## config.mk

```make
export PLATFORM = ihp-sg13g2
export DESIGN_NAME = sop_share_absdiff_pipe
export DESIGN_NICKNAME = d
export VERILOG_FILES = /design/src/rtl/sop_share_pkg.sv /design/src/rtl/sop_share_plane.sv /design/src/rtl/sop_share_absdiff_pipe.sv
export SDC_FILE = /design/constraint.sdc
export NUM_CORES = 1
export LEC_CHECK = 0
export BUFFER_PORTS_ARGS = -buffer_cell sg13g2_buf_2
export CAP_MARGIN = 20
export CORE_AREA = 18 18 142 145
export CTS_CLUSTER_SIZE = 8
export DETAILED_ROUTE_END_ITERATION = 7
export DIE_AREA = 0 0 160 163
export PLACE_DENSITY = 0.65
export RECOVER_POWER = 50
export SYNTH_ARGS = -nofsm -noshare
export SYNTH_HDL_FRONTEND = slang
export SYNTH_SLANG_ARGS = --single-unit
```

## constraint.sdc

```tcl
create_clock -name clk -period 1.2 [get_ports clk]
set_input_delay 0.18 -clock clk [delete_from_list [all_inputs] [get_ports clk]]
set_output_delay 0.18 -clock clk [all_outputs]
set_load 0.02 [all_outputs]
```

## src/rtl/sop_share_pkg.sv

```systemverilog
// Shared types and helpers for the programmable shared-product |a-b| evaluator.
// The monitor in the top is enabled by defining SOP_ABSDIFF_ERR_MON_EN.
package sop_share_pkg;

  localparam int MAX_NIN = 16;
  localparam int ABS_W   = 32;

  typedef struct packed {
    logic [MAX_NIN-1:0] pol;
    logic [MAX_NIN-1:0] use_m;
  } cfg_row_t;

  typedef enum logic [1:0] {ROW_PROD, ROW_SEL, ROW_DROP} row_kind_t;

  function automatic row_kind_t row_kind(input int unsigned addr, input int unsigned pit,
                                         input int unsigned out_w);
    if (addr < pit)              return ROW_PROD;
    else if (addr < pit + out_w) return ROW_SEL;
    else                         return ROW_DROP;
  endfunction

  // One extra bit so |approx - exact| never wraps when approx is wider than exact.
  function automatic int unsigned err_width(input int unsigned in_w, input int unsigned out_w);
    return ((out_w > in_w) ? out_w : in_w) + 1;
  endfunction

  function automatic logic [ABS_W-1:0] abs_diff(input logic [ABS_W-1:0] a,
                                                input logic [ABS_W-1:0] b);
    return (a > b) ? (a - b) : (b - a);
  endfunction

endpackage

```

## src/rtl/sop_share_plane.sv

```systemverilog
// Combinational AND-plane (products from x) and OR-plane (output bits from registered products).
module sop_share_plane #(
  parameter int NIN   = 4,
  parameter int PIT   = 6,
  parameter int OUT_W = 2
) (
  input  logic [NIN-1:0]   x,
  input  logic [NIN-1:0]   use_m [PIT],
  input  logic [NIN-1:0]   pol   [PIT],
  input  logic [PIT-1:0]   sel   [OUT_W],
  input  logic [PIT-1:0]   prod_in,
  output logic [PIT-1:0]   prod,
  output logic [OUT_W-1:0] approx
);

  // Unused literals are forced true, so an empty use mask yields a constant 1.
  for (genvar gi = 0; gi < PIT; gi++) begin : g_and
    assign prod[gi] = &(~use_m[gi] | ~(x ^ pol[gi]));
  end

  for (genvar gi = 0; gi < OUT_W; gi++) begin : g_or
    assign approx[gi] = |(sel[gi] & prod_in);
  end

endmodule

```

## src/rtl/sop_share_absdiff_pipe.sv

```systemverilog
// Two-stage programmable SOP |a-b| approximator with exact reference and error flag.
// Define SOP_ABSDIFF_ERR_MON_EN to build the err_cnt/max_err monitor.
module sop_share_absdiff_pipe
  import sop_share_pkg::*;
#(
  parameter int IN_W  = 2,
  parameter int OUT_W = IN_W,
  parameter int PIT   = 6,
  parameter int ET    = 3,
  parameter int CNT_W = 16
) (
  input  logic                          clk,
  input  logic                          rst_n,
  input  logic                          in_valid,
  output logic                          in_ready,
  input  logic [IN_W-1:0]               in_a,
  input  logic [IN_W-1:0]               in_b,
  output logic                          out_valid,
  input  logic                          out_ready,
  output logic [OUT_W-1:0]              out_approx,
  output logic [IN_W-1:0]               out_exact,
  output logic                          out_err_flag,
  input  logic                          cfg_valid,
  output logic                          cfg_ready,
  input  logic [$clog2(PIT+OUT_W)-1:0]  cfg_addr,
  input  logic [4*IN_W-1:0]             cfg_data,
  output logic [CNT_W-1:0]              err_cnt,
  output logic [IN_W-1:0]               max_err,
  input  logic                          cnt_clr
);

  localparam int NIN = 2 * IN_W;
  localparam int AW  = $clog2(PIT + OUT_W);
  localparam int EW  = err_width(IN_W, OUT_W);

  logic [NIN-1:0]   use_reg [PIT];
  logic [NIN-1:0]   pol_reg [PIT];
  logic [PIT-1:0]   sel_reg [OUT_W];

  cfg_row_t         cfg_row;
  row_kind_t        cfg_kind;
  logic             en, cfg_we, out_fire;

  logic             s1_valid_reg;
  logic [PIT-1:0]   s1_prod_reg;
  logic [IN_W-1:0]  s1_exact_reg;
  logic             s2_valid_reg;
  logic [OUT_W-1:0] s2_approx_reg;
  logic [IN_W-1:0]  s2_exact_reg;
  logic [EW-1:0]    s2_err_reg;
  logic             s2_flag_reg;

  logic [PIT-1:0]   prod;
  logic [OUT_W-1:0] approx;
  logic [EW-1:0]    err;

  // Config only lands on an empty pipe, so every in-flight entry sees one mask set.
  assign en        = ~s2_valid_reg | out_ready;
  assign cfg_ready = ~s1_valid_reg & ~s2_valid_reg;
  assign cfg_we    = cfg_valid & cfg_ready;
  assign in_ready  = en & ~cfg_we;
  assign out_fire  = s2_valid_reg & out_ready;

  assign cfg_row.use_m = MAX_NIN'(cfg_data[NIN-1:0]);
  assign cfg_row.pol   = MAX_NIN'(cfg_data[2*NIN-1:NIN]);
  assign cfg_kind      = row_kind(32'(cfg_addr), PIT, OUT_W);

  always_ff @(posedge clk or negedge rst_n) begin
    if (!rst_n) begin
      for (int i = 0; i < PIT; i++) begin
        use_reg[i] <= '0;
        pol_reg[i] <= '0;
      end
      for (int i = 0; i < OUT_W; i++) sel_reg[i] <= '0;
    end else if (cfg_we) begin
      for (int i = 0; i < PIT; i++) begin
        if (cfg_kind == ROW_PROD && cfg_addr == AW'(i)) begin
          use_reg[i] <= cfg_row.use_m[NIN-1:0];
          pol_reg[i] <= cfg_row.pol[NIN-1:0];
        end
      end
      for (int i = 0; i < OUT_W; i++) begin
        if (cfg_kind == ROW_SEL && cfg_addr == AW'(PIT + i)) sel_reg[i] <= cfg_data[PIT-1:0];
      end
    end
  end

  sop_share_plane #(.NIN(NIN), .PIT(PIT), .OUT_W(OUT_W)) u_plane (
    .x      ({in_b, in_a}),
    .use_m  (use_reg),
    .pol    (pol_reg),
    .sel    (sel_reg),
    .prod_in(s1_prod_reg),
    .prod   (prod),
    .approx (approx)
  );

  assign err = EW'(abs_diff(ABS_W'(approx), ABS_W'(s1_exact_reg)));

  always_ff @(posedge clk or negedge rst_n) begin
    if (!rst_n) begin
      s1_valid_reg  <= 1'b0;
      s1_prod_reg   <= '0;
      s1_exact_reg  <= '0;
      s2_valid_reg  <= 1'b0;
      s2_approx_reg <= '0;
      s2_exact_reg  <= '0;
      s2_err_reg    <= '0;
      s2_flag_reg   <= 1'b0;
    end else if (en) begin
      s1_valid_reg  <= in_valid & in_ready;
      s1_prod_reg   <= prod;
      s1_exact_reg  <= IN_W'(abs_diff(ABS_W'(in_a), ABS_W'(in_b)));
      s2_valid_reg  <= s1_valid_reg;
      s2_approx_reg <= approx;
      s2_exact_reg  <= s1_exact_reg;
      s2_err_reg    <= err;
      s2_flag_reg   <= (int'(err) > ET);
    end
  end

  assign out_valid    = s2_valid_reg;
  assign out_approx   = s2_approx_reg;
  assign out_exact    = s2_exact_reg;
  assign out_err_flag = s2_flag_reg;

`ifdef SOP_ABSDIFF_ERR_MON_EN
  logic [CNT_W-1:0] err_cnt_reg;
  logic [IN_W-1:0]  max_err_reg;
  logic [IN_W-1:0]  err_clip;

  assign err_clip = (s2_err_reg > EW'({IN_W{1'b1}})) ? '1 : s2_err_reg[IN_W-1:0];

  always_ff @(posedge clk or negedge rst_n) begin
    if (!rst_n) begin
      err_cnt_reg <= '0;
      max_err_reg <= '0;
    end else if (cnt_clr) begin
      err_cnt_reg <= '0;
      max_err_reg <= '0;
    end else if (out_fire) begin
      if (s2_flag_reg && err_cnt_reg != '1) err_cnt_reg <= err_cnt_reg + 1'b1;
      if (err_clip > max_err_reg) max_err_reg <= err_clip;
    end
  end

  assign err_cnt = err_cnt_reg;
  assign max_err = max_err_reg;
`else
  assign err_cnt = '0;
  assign max_err = '0;
`endif

endmodule

```

==> reports/qor.yml, run 1 <==
taps: 0
dieHeight_um: 163
multi_input_area_um2: 2160
syn2layout_area_growth_pct: 13.1
status: "finished, violations left"
cp.required_ps: 1020
final_max_slew_viol_count: 0
grt_max_degree: 17
fin_util_pct: 44.4
cts_root_buf: "buf_4"
drv_cap: 0
syn-instance-count: 265
total_leakage_power_uw: 0.575
insertion_delay_ps: 330
setup_tns_ps: 0
dp.cells: 307
dr_wl_metal3_um: 5060
htreeDepth: 4
hpwl_um: 7450
fin_crit_sh_pct: 91.1
violations: "max-fanout violations"
drive_gt1_share_pct: 17.6
antenna_found_initial: 0
fillerInstances: 896
cts_sinks: 74
gr-total-overflow: 0
grt_usage_pct: 5.63
relSlewSlack_pct: 89.4
route.detailed.wl_per_inst_um: 30.8
die_w_um: 160
start_kind: "register"
crit_chain: "nand2b_2 -> inv_1 -> a21oi_1 -> buf_2"
power_per_cell_area_nw_per_um2: 1120
globalplace.congestion: 0.517
setup.worst_path.class: "reg2out"
metal4_length_um: 65
fmax_ghz: 0.915
skew_ps: 3.25
cts_made_buffers: 17
seq_area_frac_synth_pct: 60.0
stdcell_count: 330
rows: 33
cts_buffer_depth: 2
cp-end-kind: "output port"
synth_area_um2: 6040
worstMarginPinSlew_ps: 267
via_per_inst: 6.26
pre_cts_ws_ps: 129
diodes: 0
final_antenna_net_count: 0
layout.area.seq_um2: 3630
grt_pass1_wl_um: 16000
period_minus_slack_ps: 1090
io_buffers: 26
holdWs_ps: 69.5
synth_ff_type: "dfrbpq_1"
grt_pass1_vias: 2327
finalHoldViolations: 0
die_area_um2: 26100
slowest_stage: "dfrbpq_1"
start_util_pct: 39.3
critPathMaxStageDelay_ps: 220
clk_pin_slew_ps: 30
setup_slack_ps: 107
syn_avg_cell_area_um2: 22.8
yosysWarnings: 1
drt-metal2-wl_um: 5020
drv_fanout: 1
drtIter0Drc: 69
cts_tree: "built"
drc: 0
pin_count: 47
critical_path.max_fanout: 8
synth_cell_types: 24
worstPathArrival_ps: 910
holdCritPathClass: "in2reg"
holdBufCountCts: 0
synth_seq_cells: 74
peakVddDrop_mv: 9.40
setup_viol: 0
drtPass1Iterations: 4
drt-total-wl_um: 10100
cp_num_buf_inv: 2
core-area_um2: 15400
cp_top_family: "flip-flops"
fin_nets: 347
vias: 2066
rsz0062_at_grt: "false"
==> layout by cell type, fill, tap and decap left out, drive strengths merged, types with 2 or more instances in the layout <==
master  Yosys  final
inv        10     16
dfrbpq     74     74
mux2       62     62
nor3        3      3
o21ai       9      9
buf        28     69
nor2        7      7
xor2       24     24
nand2b      7      7
a21oi       5      5
nand3       7      7
nand4       2      2
nand2       2      2
tielo       1     19
a22oi      19     19
==> through the flow <==
stage,total power (uW),cell area [um^2]
finish,7650,6830
detailed placement,6020,6420
CTS,7700,6840
global route,8000,6830
floorplan,5640,6170
global placement,5980,6420
==> Yosys cell counts (3+ instances only) <==
cell      instances  area [um^2]
mux2_1           62         1120
inv_1            10         54.4
nand2b_1          6         54.4
dfrbpq_1         74         3630
nor3_2            3         49.0
a21oi_1           5         45.4
buf_1            27          196
nor2_2            4         43.5
xor2_1           24          348
nor2_1            3         21.8
nand3_1           7         63.5
o21ai_1           9         81.6
a22oi_1          19          206
==> what timing repair did <==
action | in CTS | in global routing
gates resized for setup | 0 | 1
setup buffers | 0 | 0
endpoints found under the hold margin | 0 | 0
endpoints found under the setup margin | 0 | 1
==> power breakdown <==
part	internal, uW	switching, uW
Clock	1020	642
Sequential	4530	334
Combinational	638	486
Total	6180	1460
==> final cells by class <==
class | instances | share of cell area, %
clock buffer | 17 | 5.74
clock inverter | 6 | 0.478
inverter | 10 | 0.797
multi-input combinational | 152 | 31.6
sequential | 74 | 53.1
tie | 19 | 2.02
timing repair buffer | 52 | 6.35
==> kinds of logic (layout without fill, tap and decap cells) <==
| logic type | count (synthesis) | count (layout) | synth area share [%] |
|---|---|---|---|
| AOI/OAI and AO/OA | 33 | 33 | 5.51 |
| xor gates and xnor gates | 25 | 25 | 6.00 |
| buffers and inverters | 38 | 85 | 4.29 |
| DFF | 74 | 74 | 60.0 |
| muxes | 62 | 62 | 18.6 |
| other | 1 | 19 | 0.120 |
| and+or+nand+nor | 32 | 32 | 5.46 |
==> metal layers <==
layer   part of all wire [%]  track usage (%)  vias to the layer above
Metal3                    50             9.80                       16
Metal5                     0                0                        -
Metal1                     -                -                     1073
Metal4                  0.64                0                        0
Metal2                    49             13.1                      977
==> worst register-to-register path: stages (launching register included) <==
cell	delay [ps]
dfrbpq_1	210
nor2_2	120
nand2_2	120
or3_1	320
mux2_1	190
==> final timing paths <==
path	startpoint	endpoint	slack, ps	cells past startpoint
min in group asynchronous	rst_n	s1_prod_reg[5]$_DFFE_PN0P_	100	1
worst max-delay path	out_valid$_DFFE_PN0P_	in_ready	110	4
worst min register to register	s1_exact_reg[1]$_DFFE_PN0P_	s1_exact_reg[1]$_DFFE_PN0P_	310	2
worst min-delay path	in_valid	s1_valid_reg$_DFFE_PN0P_	70	3
worst max register to register	out_valid$_DFFE_PN0P_	use_reg[17]$_DFFE_PN0P_	120	4
max in group asynchronous	rst_n	pol_reg[13]$_DFFE_PN0P_	570	3
(Power assumes the default switching activity.)
==> run 2: changes to the inputs <==
BUFFER_PORTS_ARGS = -buffer_cell sg13g2_buf_4   (was -buffer_cell sg13g2_buf_2)
CORE_AREA = 18 18 124 127   (was 18 18 142 145)
DIE_AREA = 0 0 142 145   (was 0 0 160 163)
PLACE_DENSITY = 0.83   (was 0.65)
clock period = 1.32 ns   (was 1.2 ns; I/O delays follow)
==> reports/qor.yml, run 2 (synthesis results as in run 1) <==
drv_cap: 0
dieHeight_um: 145
rsz0062_at_grt: "false"
fmax_ghz: 0.903
grt_max_degree: 17
insertion_delay_ps: 330
final_antenna_net_count: 0
route.detailed.wl_per_inst_um: 30.7
violations: "max-fanout violations"
critical_path.max_fanout: 5
hpwl_um: 7480
drtIter0Drc: 87
taps: 0
cts_root_buf: "buf_4"
cts_setup_buffers: 0
final_max_slew_viol_count: 0
holdWs_ps: 64.8
drt-total-wl_um: 9950
syn2layout_area_growth_pct: 14.4
setup_tns_ps: 0
mostFrequentLayoutCells: "dfrbpq_1, mux2_1, buf_4"
gr-total-overflow: 0
relSlewSlack_pct: 88.8
design_area_um2: 6910
peakVddDrop_mv: 12.7
globalplace.congestion: 0.532
clk_pin_slew_ps: 30
setup.worst_path.class: "reg2out"
drtPass1Iterations: 4
cts_resized: 0
total_leakage_power_uw: 0.313
io_buffers: 26
power_per_cell_area_nw_per_um2: 1020
start_util_pct: 54.1
cts_tree: "built"
worstPathArrival_ps: 910
setup_viol: 0
core-area_um2: 11200
cts_made_buffers: 17
start_kind: "register"
fin_util_pct: 61.9
htreeDepth: 4
cp-end-kind: "output port"
cp.required_ps: 1120
antenna_found_initial: 0
grt_usage_pct: 7.12
grt_pass1_wl_um: 15900
fin_crit_sh_pct: 83.9
drv_fanout: 1
cts_sinks: 74
vias: 2055
die_w_um: 142
pre_cts_ws_ps: 273
skew_ps: 3.91
drive_gt1_share_pct: 16.7
period_minus_slack_ps: 1110
drc: 0
layout_commonest_cell: "dfrbpq_1"
holdCritPathClass: "in2reg"
cts_buffer_depth: 2
rows: 28
worstMarginPinSlew_ps: 281
setup_slack_ps: 212
fin_nets: 341
via_per_inst: 6.34
diodes: 0
die_area_um2: 20600
holdBufCountCts: 0
grt_pass1_vias: 2266
place_area_um2: 6500
status: "finished, violations left"
finalHoldViolations: 0
pin_count: 47
==> run 2: cell count changes in the layout (fill, tap and decap cells not counted), sizes merged <==
| cell | before | now |
|---|---|---|
| buf | 69 | 63 |
==> run 2: metrics by stage <==
| step | std cells | power (uW) |
|---|---|---|
| floorplan | 283 | 5130 |
| global placement | 301 | 5460 |
| detailed placement | 301 | 5530 |
| CTS | 324 | 7050 |
| global route | 324 | 7330 |
| finish | 324 | 7020 |
==> run 2: final cells by class <==
cell class | count | area [um^2]
clock buffers | 17 | 392
inverters | 10 | 54.4
fillers | 535 | 4260
flip-flops and latches | 74 | 3630
tie cells | 19 | 138
clock inverters | 6 | 32.7
multi-input cells | 152 | 2150
repair buffers | 46 | 521
==> run 2: power by group <==
part,total [uW],switching [uW],internal (uW)
logic,1080,463,617
clock network,1510,587,926
registers,4430,310,4120
==> run 2: per-layer routing <==
layer | vias to the layer above | wire [um] | share of wire (%) | GRT usage (%)
Metal1 | 1071 | - | - | -
Metal2 | 948 | 5510 | 55 | 18.3
Metal3 | 33 | 4210 | 42 | 11.0
Metal4 | 3 | 211 | 2.1 | 0
Metal5 | - | 14 | 0.14 | 0
==> run 2: worst paths after layout <==
check | start | endpoint | slack [ps] | cells past startpoint
min | in_valid | s1_valid_reg$_DFFE_PN0P_ | 60 | 3
min in group asynchronous | rst_n | pol_reg[6]$_DFFE_PN0P_ | 130 | 1
max in group asynchronous | rst_n | out_exact[0]$_DFFE_PN0P_ | 670 | 3
min reg2reg | s1_exact_reg[0]$_DFFE_PN0P_ | s1_exact_reg[0]$_DFFE_PN0P_ | 310 | 2
max reg2reg | out_valid$_DFFE_PN0P_ | use_reg[19]$_DFFE_PN0P_ | 250 | 4
max | out_valid$_DFFE_PN0P_ | in_ready | 210 | 4
==> run 2: critical path, cell delays in order, from the launching register on <==
cell,delay [ps]
dfrbpq_1,220
nand2b_1,150
inv_1,60
a21oi_1,40
buf_4,100
